**config.mk**
```make
export PLATFORM = ihp-sg13g2
export DESIGN_NAME = jk_updown_counter
export DESIGN_NICKNAME = d
export VERILOG_FILES = /design/src/rtl/jk_pkg.sv /design/src/rtl/jk_stage.sv /design/src/rtl/jk_updown_counter.sv
export SDC_FILE = /design/constraint.sdc
export NUM_CORES = 1
export LEC_CHECK = 0
export ABC_AREA = 1
export BUFFER_PORTS_ARGS = -buffer_cell sg13g2_buf_2
export CAP_MARGIN = 20
export CELL_PAD_IN_SITES_DETAIL_PLACEMENT = 1
export CELL_PAD_IN_SITES_GLOBAL_PLACEMENT = 2
export CORE_AREA = 35 35 98 101
export CTS_CLUSTER_SIZE = 6
export DETAILED_ROUTE_END_ITERATION = 7
export DIE_AREA = 0 0 133 136
export GPL_TIMING_DRIVEN = 0
export PLACE_DENSITY = 0.74
export SLEW_MARGIN = 5
export SYNTH_ARGS = -nofsm -noshare
export SYNTH_HDL_FRONTEND = slang
export SYNTH_SLANG_ARGS = --single-unit
```
**constraint.sdc**
```tcl
create_clock -name clk -period 0.99 [get_ports clk]
set_input_delay 0.297 -clock clk [delete_from_list [all_inputs] [get_ports clk]]
set_output_delay 0.297 -clock clk [all_outputs]
set_load 0.1 [all_outputs]
```
**src/rtl/jk_pkg.sv**
```systemverilog
// jk_pkg: JK stage encodings and control struct shared by the counter slice
package jk_pkg;

    localparam logic [1:0] JK_HOLD = 2'b00;
    localparam logic [1:0] JK_SET  = 2'b10;
    localparam logic [1:0] JK_CLR  = 2'b01;
    localparam logic [1:0] JK_TOG  = 2'b11;

    typedef struct packed {
        logic j;
        logic k;
    } jk_ctrl_t;

endpackage

```
**src/rtl/jk_stage.sv**
```systemverilog
// jk_stage: single JK flip-flop bit with synchronous active-high reset
module jk_stage
    import jk_pkg::*;
(
    input  logic     clk,
    input  logic     rst,
    input  jk_ctrl_t ctrl,
    output logic     q
);

    logic q_q, q_d;

    always_comb begin
        q_d = ({ctrl.j, ctrl.k} == JK_SET) ? 1'b1 :
              ({ctrl.j, ctrl.k} == JK_CLR) ? 1'b0 :
              ({ctrl.j, ctrl.k} == JK_TOG) ? ~q_q : q_q;
    end

    always_ff @(posedge clk) begin
        q_q <= rst ? 1'b0 : q_d;
    end

    assign q = q_q;

endmodule

```
**src/rtl/jk_updown_counter.sv**
```systemverilog
// jk_updown_counter: modulo-N up/down counter built from per-bit JK stages
module jk_updown_counter
    import jk_pkg::*;
#(
    parameter int WIDTH  = 4,
    parameter int MODULO = 10
) (
    input  logic             clk,
    input  logic             rst,
    input  logic             en,
    input  logic             up,
    input  logic             load,
    input  logic [WIDTH-1:0] load_val,
    output logic [WIDTH-1:0] q,
    output logic             tc,
    output logic             wrap,
    output logic             load_err
);

    if (MODULO < 2 || 2**WIDTH < MODULO) begin : g_bad_params
        $error("jk_updown_counter: need 2 <= MODULO <= 2**WIDTH");
    end

    localparam logic [WIDTH-1:0] MAX = WIDTH'(MODULO - 1);

    logic [WIDTH-1:0] count_nxt, q_n;
    logic             load_ok, at_end;
    logic             wrap_q, wrap_d, load_err_q, load_err_d;
    jk_ctrl_t         ctrl [WIDTH];

    always_comb begin
        at_end     = up ? (q == MAX) : (q == '0);
        count_nxt  = up ? (at_end ? '0 : q + WIDTH'(1)) : (at_end ? MAX : q - WIDTH'(1));
        load_ok    = 32'(load_val) < MODULO;
        q_n        = load ? (load_ok ? load_val : q) : (en ? count_nxt : q);
        wrap_d     = !load && en && at_end;
        load_err_d = load && !load_ok;
        // Loads drive explicit set/clear so a rejected load rewrites the current value
        for (int i = 0; i < WIDTH; i++) begin
            ctrl[i].j = load ? q_n[i]  : (q_n[i] ^ q[i]);
            ctrl[i].k = load ? ~q_n[i] : (q_n[i] ^ q[i]);
        end
    end

    for (genvar i = 0; i < WIDTH; i++) begin : g_stage
        jk_stage u_stage (
            .clk  (clk),
            .rst  (rst),
            .ctrl (ctrl[i]),
            .q    (q[i])
        );
    end

    always_ff @(posedge clk) begin
        wrap_q     <= rst ? 1'b0 : wrap_d;
        load_err_q <= rst ? 1'b0 : load_err_d;
    end

    assign tc       = at_end;
    assign wrap     = wrap_q;
    assign load_err = load_err_q;

endmodule

```
# --- Word-level counts from Yosys, hierarchy flattened ---
# Index checks and enable logic that the tools add are counted.
classes:
  add_sub_neg: 2
  n_bitwise: 12
  order_cmp: 1
  eq_ne: 13
  n_reduce_logical: 10
  muxes: 27
ops:
  columns: ["op", "count"]
  rows:
  - ["$mux W4", 6]
  - ["$mux W1", 21]
  - ["$eq A2 B2 Y1 const B", 8]
  - ["$reduce_bool A3 Y1", 4]
  - ["$eq A2 B1 Y1 const B", 4]
  - ["$not A1 Y1", 8]
  - ["$add A4 B1 Y4 const B", 1]
  - ["$eq A4 B4 Y1 const B", 1]
  - ["$logic_not A4 Y1", 1]
  - ["$lt A4 B4 Y1 const B", 1]
  - ["$sub A4 B1 Y4 const B", 1]
  - ["$xor A1 B1 Y1", 4]
  - ["$logic_and A1 B1 Y1", 3]
  - ["$logic_not A1 Y1", 2]
word_totals:
  word_cells: 71
  register_bits: 6
  inputBits: 9

# --- Depth between registers and ports, before layout ---
# Gate-level depths: netlist of the first run.
logic_depth:
  word_depth: 12
  depth_mapped: 11
  mapped_depth_nobuf: 11

# --- Hierarchy ---
# From an unflattened synthesis of the first run, not the netlist that was laid out.
hier_totals:
  hier_cells: 99
  hier_area_um2: 1059.6
by_module_without_submodules:
  columns: ["mod", "seq_area_each_um2", "cells_each", "area_each_um2", "instances"]
  rows:
  - ["jk_updown_counter", 98.0, 71, 660.4, 1]
  - ["jk_stage", 49.0, 7, 99.8, 4]

# --- Least setup slack after synthesis of the first run ---
# Ideal clock, no wire load.
synth_path:
  path_type: "input to register"
  startpoint: "in up"
  endpoint: "reg g_stage[1].u_stage.q_q"
  cell_stages: 10
  t_arrival_ns: 1.356
  n_path_buf: 0
  setup_slack_ns: -0.483
  path_cell_list: "inv_4 nand2_1 nand2_2 nor3_2 nor2b_2 nand3_1 nand3_1 nand2_1 nand2_1 nor2b_1"
synth_between:
  elab_chain_len: 10
  elab_cells_between_ends: 16
  cone_classes: "3 x eq/ne; 10 x mux; 2 x bitwise; 1 x reduce/logical"
synth_rtl:
  columns: ["element", "line_no", "text"]
  rows:
  - ["from (decl)", "jk_updown_counter.sv:11", "input logic up,"]
  - ["$mux W1 (*)", "jk_updown_counter.sv:32", "at_end = up ? (q == MAX) : (q == '0);"]
  - ["named net tc", "jk_updown_counter.sv:15", "output logic tc,"]
  - ["$mux W4", "jk_updown_counter.sv:33", "count_nxt = up ? (at_end ? '0 : q + WIDTH'(1)) : (at_end ? MAX : q - WIDTH'(1));"]
  - ["$mux W4 (*)", "jk_updown_counter.sv:33", null]
  - ["$mux W4 (*) (2 in a row)", "jk_updown_counter.sv:35", "q_n = load ? (load_ok ? load_val : q) : (en ? count_nxt : q);"]
  - ["$xor A1 B1 Y1 / $not A1 Y1 (equally long branches)", "jk_updown_counter.sv:40, jk_updown_counter.sv:41", null]
  - ["$mux W1, on equally long branches", "jk_updown_counter.sv:41, jk_updown_counter.sv:40", null]
  - ["$eq A2 B1 Y1", "jk_stage.sv:15", "({ctrl.j, ctrl.k} == JK_CLR) ? 1'b0 :"]
  - ["$mux W1", "jk_stage.sv:15", null]
  - ["$mux W1", "jk_stage.sv:14", "q_d = ({ctrl.j, ctrl.k} == JK_SET) ? 1'b1 :"]
  - ["to (signal assigned)", "jk_stage.sv:20", "q_q <= rst ? 1'b0 : q_d;"]
  - ["to (decl)", "jk_stage.sv:11", "logic q_q, q_d;"]
# The timed path passes the listed nets; every way through them passes the cells marked *.
# A chain may end at the register's enable or synchronous reset.

# --- Worst setup path after layout of the first run ---
layout_path:
  startpoint: "in up"
  endpoint: "out tc"
layout_between:
  elab_chain_len: 1
layout_rtl:
  columns: ["element", "line_no"]
  rows:
  - ["$mux W1", "jk_updown_counter.sv:32"]
  - ["to (decl)", "jk_updown_counter.sv:15"]
# Every way passes these cells.

==> results.cfg, run 1 <==
[status]
outcome = complete, but fails checks
violations = setup timing

[worst_hold_path]
hold_class = input port to register

[placed_design]
port_buffers = 15
place_congestion = 0.473
place_area_um2 = 1080
dp_hpwl_um = 1890
pre_cts_slack_ns = -0.277

[clocking]
clk_latency_ns = 0.14
holdBufCountCts = 0
clock-root-buffer = buf_2
cts_buffer_depth = 2
numCtsBuffers = 3
clkSinkCount = 6
cts.htree.levels = 1
clk_pin_slew_ns = 0.04
cts_tree = built

[route]
wirelength_um = 2420
ant_nets = 0
drtPass1Iterations = 4
drt-vias-per-instance = 4.99
drc = 0
drt-initial-drc-count = 27
vias = 524
wire_per_inst_um = 23.1

[floorplan]
io_pins = 16
taps = 0
row_count = 16
coreArea_um2 = 3800
die_width_um = 133
die_h_um = 136
die-area_um2 = 18100
initial_core_util_pct = 23.2

[setup_path]
start_kind = input port
cp_max_fo = 5
criticalPathCategory = input port to output pin
crit_arrival_ns = 0.78
critPathRequiredTime_ns = 0.69
cp-end-kind = output pin

[global_route]
antenna_found_initial = 0
grt.total_usage_pct = 1.94
grt_pass1_wl_um = 3710
grt_pass1_vias = 558
overflow = 0
grt_start_max_net_pins = 9

[synth]
synth-xor-area-share_pct = 3.29
synth_area_um2 = 882
synth_compound_area_share_pct = 17.1
synth-seq-cells = 6
ys_warn_count = 1
synthSimpleGateAreaFrac_pct = 34.6
syn_area_per_cell_um2 = 11.8
yosys.cell_types.count = 21
ys_seq_area_share_pct = 33.3
postSynthCellCount = 75
synth_comb_area_leader = simple AND/OR/NAND/NOR gates
yosysTopAreaCell = dfrbpq_1
synth.area.top_cells = dfrbpq_1, nand2_1, nor2_1
yosysTopAreaCellShare_pct = 33.3
synth_mux_area_share_pct = 0

[sta]
setup_viol = 2
tightestPinTransition_ns = 0.216
skew_ns = 0.00231
fin_crit_ns = 1.08
fin_ws_ns = -0.0852
drv_fanout = 0
fin_tns_setup_ns = -0.151
finalCritPeriodShare_pct = 109
rsz0062_at_grt = yes
relSlewSlack_pct = 91.4
final_hold_viol_count = 0
clock.fmax_mhz = 930
slew_violations = 0

[finish]
drive_gt1_share_pct = 40.0
diodes = 0
postLayoutCellArea_um2 = 1310
fin_util_pct = 34.5
nNetsFinal = 116
area_growth_pct = 49.0

[power]
leakagePower_nw = 153
powerDensity_nw_per_um2 = 598
irDropWorstVdd_v = 0.00259

[job]
maxCapViolations = 0
## stage by stage
step / cells / hold WS [ns] / power, mW
floorplan: 80 / 0.332 / 0.544
global placement: 95 / 0.389 / 0.605
detailed placement: 95 / 0.395 / 0.606
CTS: 105 / 0.308 / 0.786
global route: 105 / 0.306 / 0.833
finish: 105 / 0.312 / 0.785
## synthesized netlist by cell type
cell type and number:
inv_2 1, nor3_1 2, tiehi 1, a21oi_1 7, inv_1 9, nor2b_2 1, nand2b_1 1, xnor2_1 2
nand3_1 4, inv_4 1, nor2_2 1, nand2_2 3, a221oi_1 2, a22oi_1 2, nand2_1 13, nor2_1 9
o21ai_1 4, nor3_2 1, nor2b_1 1, dfrbpq_1 6, buf_1 4
## where the power goes
group / switching (mW) / total [mW] / internal [mW]
combinational: 0.187 / 0.308 / 0.121
sequential: 0.0106 / 0.363 / 0.353
clock: 0.0544 / 0.114 / 0.0595
total: 0.252 / 0.785 / 0.534
## routing by layer
metal   global-route usage, %  vias up  routed length [um]
Metal3                   3.19        0                1050
Metal2                   4.77      227                1370
Metal5                      0        -                   0
Metal1                      -      297                   -
Metal4                      0        0                   0
## state kept, by name, summed over array words and instances, names as in the netlist
register and cells:
load_err 1, wrap 1, g_stage.u_stage.q 4
## worst max-delay path, stage by stage
cell	delay [ns]
buf_16	0.06
inv_16	0.02
nand2_2	0.03
nand2_2	0.06
nor3_2	0.15
buf_8	0.16
## layout by cell type, fill, tap and decap left out, drive strengths merged
master  synthesis  layout
a21oi           7       7
a221oi          2       2
a22oi           2       2
buf             4      29
dfrbpq          6       6
inv            11      11
nand2          16      16
nand2b          1       1
nand3           4       4
nor2           10      10
nor2b           2       2
nor3            3       3
o21ai           4       4
tiehi           1       6
xnor2           2       2
## cell families (layout without fill, tap and decap cells)
group	after synthesis	count (layout)
compound gates	15	15
xor+xnor	2	2
buf+inv	15	40
flops	6	6
other cells	1	6
simple gates	36	36
## timing repair
action / 4_1_cts / 5_1_grt
endpoints found under the hold margin: 0 / 0
gates resized for setup: 20 / 7
setup buffers: 7 / 1
setup endpoints to repair: 6 / 8
pin swaps: 6 / 1
## cell type report
| cell class | instances | area [um2] |
|---|---|---|
| repair buffers | 23 | 318 |
| inverters | 11 | 92.5 |
| multi-input cells | 53 | 508 |
| tie cells | 6 | 43.5 |
| flip-flops and latches | 6 | 301 |
| clock buffers | 3 | 27.2 |
| plain buffers | 3 | 23.6 |
| fillers | 300 | 2490 |
## path summary, 6_finish.rpt
check / endpoint / slack (ns) / cells past startpoint / start
worst max register to register: g_stage[1].u_stage.q / -0.07 / 9 / g_stage[0].u_stage.q
worst min-delay path: wrap / 0.31 / 2 / rst
worst min register to register: g_stage[2].u_stage.q / 0.44 / 3 / g_stage[2].u_stage.q
worst max-delay path: tc / -0.09 / 6 / up
Power figures use the tool's default switching activity.
==> run 2: changes to the inputs <==
--- a/config.mk
+++ b/config.mk
@@ -16,6 +16,7 @@
 export DIE_AREA = 0 0 133 136
 export GPL_TIMING_DRIVEN = 0
 export PLACE_DENSITY = 0.74
+export REMOVE_ABC_BUFFERS = 1
 export SLEW_MARGIN = 5
 export SYNTH_ARGS = -nofsm -noshare
 export SYNTH_HDL_FRONTEND = slang
==> run 2 against run 1 <==
Compared with the run above: the run still ends with setup timing unresolved; flip-flop and latch count stayed put; routed wire length is 10% higher; combinational power hardly changed; worst setup slack worse by 0.032 ns; count of clock-buffer cells in the layout stayed put; global-route usage is 0.16 points higher; fmax is 2.9% lower.
==> results.cfg, run 2 (same netlist as run 1, synthesis figures left out) <==
[sta]
fin_ws_ns = -0.117
final_hold_viol_count = 0
fin_tns_setup_ns = -0.311
tightestPinTransition_ns = 0.217
slew_violations = 0
finalCritPeriodShare_pct = 112
hold_ws_ns = 0.311
rsz0062_at_grt = yes
setup_viol = 4
relSlewSlack_pct = 91.3
clock.fmax_mhz = 903
fin_crit_ns = 1.11
drv_fanout = 0
skew_ns = 0.00286

[setup_path]
crit-reg2reg-capture = g_stage[3].u_stage.q
cp_num_buf_inv = 6
cp-end-kind = register
max_stage_delay_ns = 0.14
crit_slowest_cell = a221oi_1
r2r_slack_ns = -0.11
criticalPathCategory = input port to register
crit_start = up
cp_common_cell = buf_1
crit_arrival_ns = 1.13
path_delay_family = buffers and inverters
reg2reg_depth = 10
start_kind = input port
timing.rr.start = g_stage[1].u_stage.q
cp_max_fo = 5
critPathRequiredTime_ns = 1.01
path_cells = buf_8, inv_4, nand2_2, nand2_2, buf_1, buf_1, buf_1, buf_1, o21ai_1, nand2_2, a221oi_1, nor3_1

[finish]
largest_register_ffs = 4
nNetsFinal = 121
area_growth_pct = 44.9
drive_gt1_share_pct = 36.4
fin_util_pct = 33.6
final_common_cell = buf_2
layout_common_cells = buf_2, buf_1, nand2_1
diodes = 0

[status]
outcome = complete, but fails checks
violations = setup timing

[global_route]
grt.total_usage_pct = 2.10
antenna_found_initial = 0
overflow = 0
grt_pass1_vias = 644
grt_start_max_net_pins = 9
grt_pass1_wl_um = 4100

[placed_design]
dp_hpwl_um = 1930
place_congestion = 0.471
port_buffers = 15
pre_cts_slack_ns = -0.213

[worst_hold_path]
hold_class = input port to register
holdPathStages = 2
min-delay-start = rst
holdPathEnd = g_stage[3].u_stage.q

[route]
vias = 552
drt-vias-per-instance = 5.02
drt-initial-drc-count = 21
wirelength_um = 2660
drc = 0
drtPass1Iterations = 2
ant_nets = 0
wire_per_inst_um = 24.2

[clocking]
clock-root-buffer = buf_2
cts_tree = built
cts.htree.levels = 1
clkSinkCount = 6
numCtsBuffers = 3
clk_pin_slew_ns = 0.04
clk_latency_ns = 0.14
cts_buffer_depth = 2

[floorplan]
row_count = 16
io_pins = 16
die-area_um2 = 18100
taps = 0
die_width_um = 133
die_h_um = 136
coreArea_um2 = 3800
initial_core_util_pct = 23.2

[power]
leakagePower_nw = 152
irDropWorstVdd_v = 0.00439
powerDensity_nw_per_um2 = 618
power_mw = 0.789

[job]
maxCapViolations = 0
run 2: repair_timing:
action,in CTS,in global routing
hold buffers,0,0
endpoints found under the setup margin,4,7
hold endpoints to repair,0,0
setup buffers,16,2
resized for setup,13,8
pin swaps,3,10
run 2: metal layers:
metal | wire length, um | track usage [%] | up-vias
Metal1 | - | - | 307
Metal3 | 1050 | 3.28 | 4
Metal4 | 9 | 0 | 0
Metal5 | 0 | 0 | -
Metal2 | 1600 | 5.38 | 241
run 2: worst max path at each step:
stage	end	slack, ns	cells after the start
2_1_floorplan	g_stage[1].u_stage.q	-0.77	8
3_3_place_gp	tc	-0.21	6
3_5_place_dp	tc	-0.21	6
4_1_cts	g_stage[1].u_stage.q	-0.07	11
5_1_grt	g_stage[1].u_stage.q	-0.19	9
6_report	g_stage[3].u_stage.q	-0.12	12
run 2: per-stage QoR:
| step | area [um2] | std cells |
|---|---|---|
| after floorplan | 889 | 76 |
| after global placement | 1030 | 91 |
| after detailed placement | 1030 | 91 |
| after CTS | 1240 | 110 |
| after global routing | 1280 | 110 |
| final | 1280 | 110 |
run 2: layout make-up:
| cell class | count | area [um2] |
|---|---|---|
| multi-input cells | 53 | 517 |
| tie cells | 6 | 43.5 |
| fillers | 304 | 2530 |
| flip-flops and latches | 6 | 301 |
| repair buffers | 31 | 319 |
| clock buffers | 3 | 27.2 |
| inverters | 11 | 68.9 |
run 2: report_power, final:
group	total, mW	switching, mW	internal, mW
clock network	0.114	0.0544	0.0595
logic	0.310	0.194	0.116
registers	0.365	0.0124	0.353
total	0.789	0.261	0.528
==> run 3: changes to the inputs <==
--- a/config.mk
+++ b/config.mk
@@ -17,6 +17,7 @@
 export GPL_TIMING_DRIVEN = 0
 export PLACE_DENSITY = 0.74
 export REMOVE_ABC_BUFFERS = 1
+export SETUP_SLACK_MARGIN = 0.5
 export SLEW_MARGIN = 5
 export SYNTH_ARGS = -nofsm -noshare
 export SYNTH_HDL_FRONTEND = slang
==> constraint.sdc (replaced) <==
create_clock -name clk -period 1 [get_ports clk]
set_input_delay 0.3 -clock clk [delete_from_list [all_inputs] [get_ports clk]]
set_output_delay 0.3 -clock clk [all_outputs]
set_load 0.1 [all_outputs]
==> run 3 against run 2 <==
Compared with the run above: die area did not move; global-route usage is 0.18 points higher; final cell count grew 6.4%; largest cell class is now non-clock buffers; the run still ends with setup timing unresolved; critical path type unchanged; sequential power about the same.
==> results.cfg, run 3 (same netlist as run 1, synthesis figures left out) <==
[route]
drt-vias-per-instance = 5.21
vias = 610
wirelength_um = 3080
drt-initial-drc-count = 36
top_layer_used = Metal4
drc = 0
ant_nets = 0
wire_per_inst_um = 26.3
wl_metal4_um = 123
dr_wl_metal3_um = 1160
wl_metal2_um = 1800
drtPass1Iterations = 4

[floorplan]
die-area_um2 = 18100
die_h_um = 136
io_pins = 16
row_count = 16
initial_core_util_pct = 23.2
coreArea_um2 = 3800
taps = 0
die_width_um = 133

[sta]
setup_viol = 3
rsz0062_at_grt = yes
drv_fanout = 0
skew_ns = 0.00305
relSlewSlack_pct = 93.8
fin_ws_ns = -0.111
tightestPinTransition_ns = 0.156
finalCritPeriodShare_pct = 111
clock.fmax_mhz = 900
final_hold_viol_count = 0
slew_violations = 0
fin_crit_ns = 1.11

[finish]
final_common_cell = buf_1
layout_common_cells = buf_1, buf_2, nand2_1
drive_gt1_share_pct = 44.4
area_growth_pct = 79.8
fillers = 284
diodes = 0
largest_register_ffs = 4
nNetsFinal = 128
postLayoutCellArea_um2 = 1590
finalNonFillerCells = 117

[status]
outcome = complete, but fails checks
violations = setup timing

[setup_path]
crit_arrival_ns = 1.14
start_kind = input port
critPathRequiredTime_ns = 1.03
reg2reg_depth = 10
criticalPathCategory = input port to register
cp-end-kind = register
cp_max_fo = 5

[clocking]
cts.htree.levels = 1
clk_latency_ns = 0.14
holdBufCountCts = 0
clkSinkCount = 6
clock-root-buffer = buf_2
clk_pin_slew_ns = 0.04
cts_tree = built
cts_buffer_depth = 2
numCtsBuffers = 3

[worst_hold_path]
hold_class = input port to register
holdPathStages = 2

[placed_design]
place_congestion = 0.471
port_buffers = 15
place_area_um2 = 1030
dp_hpwl_um = 1930
dp.cells = 91

[global_route]
antenna_found_initial = 0
overflow = 0
grt_pass1_wl_um = 4450
grt_start_max_net_pins = 9
grt.total_usage_pct = 2.28
grt_pass1_vias = 661

[power]
powerDensity_nw_per_um2 = 547
irDropWorstVdd_v = 0.00356
leakagePower_nw = 141

[job]
maxCapViolations = 0
## run 3: changes by cell type in the layout (fill, tap and decap cells not counted), sizes merged
cell  delta
buf      +7
## run 3: stage by stage
step,TNS (ns),power (mW),utilization [%],setup WS [ns],hold slack [ns]
final,-0.262,0.867,41.7,-0.111,0.316
after global routing,-0.614,0.913,41.7,-0.202,0.311
after CTS,-0.158,0.817,38.2,-0.0593,0.311
after detailed placement,-0.413,0.589,27.0,-0.209,0.397
after global placement,-0.376,0.587,27.0,-0.210,0.387
after floorplan,-2.23,0.532,-,-0.764,0.356
## run 3: what timing repair did
action,CTS,global route
setup buffers,21,2
resized for setup,36,15
pin swaps,5,8
setup endpoints to repair,13,13
## run 3: final cells by class
type / instances / area, um2 / area share, %
Timing Repair Buffer: 38 / 595 / 37.5
Tie cell: 6 / 43.5 / 2.75
Sequential cell: 6 / 303 / 19.1
Multi-Input combinational cell: 53 / 539 / 34.0
Inverter: 11 / 78.0 / 4.92
Clock buffer: 3 / 27.2 / 1.72
## run 3: where the power goes
group / switching (mW) / internal, mW / total [mW]
clock: 0.0548 / 0.0589 / 0.114
sequential: 0.0135 / 0.350 / 0.363
combinational: 0.210 / 0.180 / 0.390
## run 3: worst paths after layout
check / slack [ns] / end / from
setup / recovery: -0.11 / g_stage[3].u_stage.q / up
hold / removal: 0.32 / load_err / rst
setup reg to reg: -0.10 / g_stage[3].u_stage.q / g_stage[1].u_stage.q
hold reg to reg: 0.39 / g_stage[3].u_stage.q / g_stage[3].u_stage.q
## run 3: per-layer routing
metal / up-vias / track usage, %
Metal5: - / 0
Metal4: 0 / 0
Metal3: 16 / 3.40
Metal2: 272 / 6.03
Metal1: 322 / -
## run 3: worst max-delay path, stage by stage
cell and delay (ns):
buf_8 0.06, inv_4 0.04, nand2_2 0.03, nand2_2 0.06, buf_1 0.08, buf_1 0.07
buf_1 0.07, buf_1 0.06, o21ai_1 0.10, nand2_2 0.06, a221oi_1 0.14, nor3_1 0.07
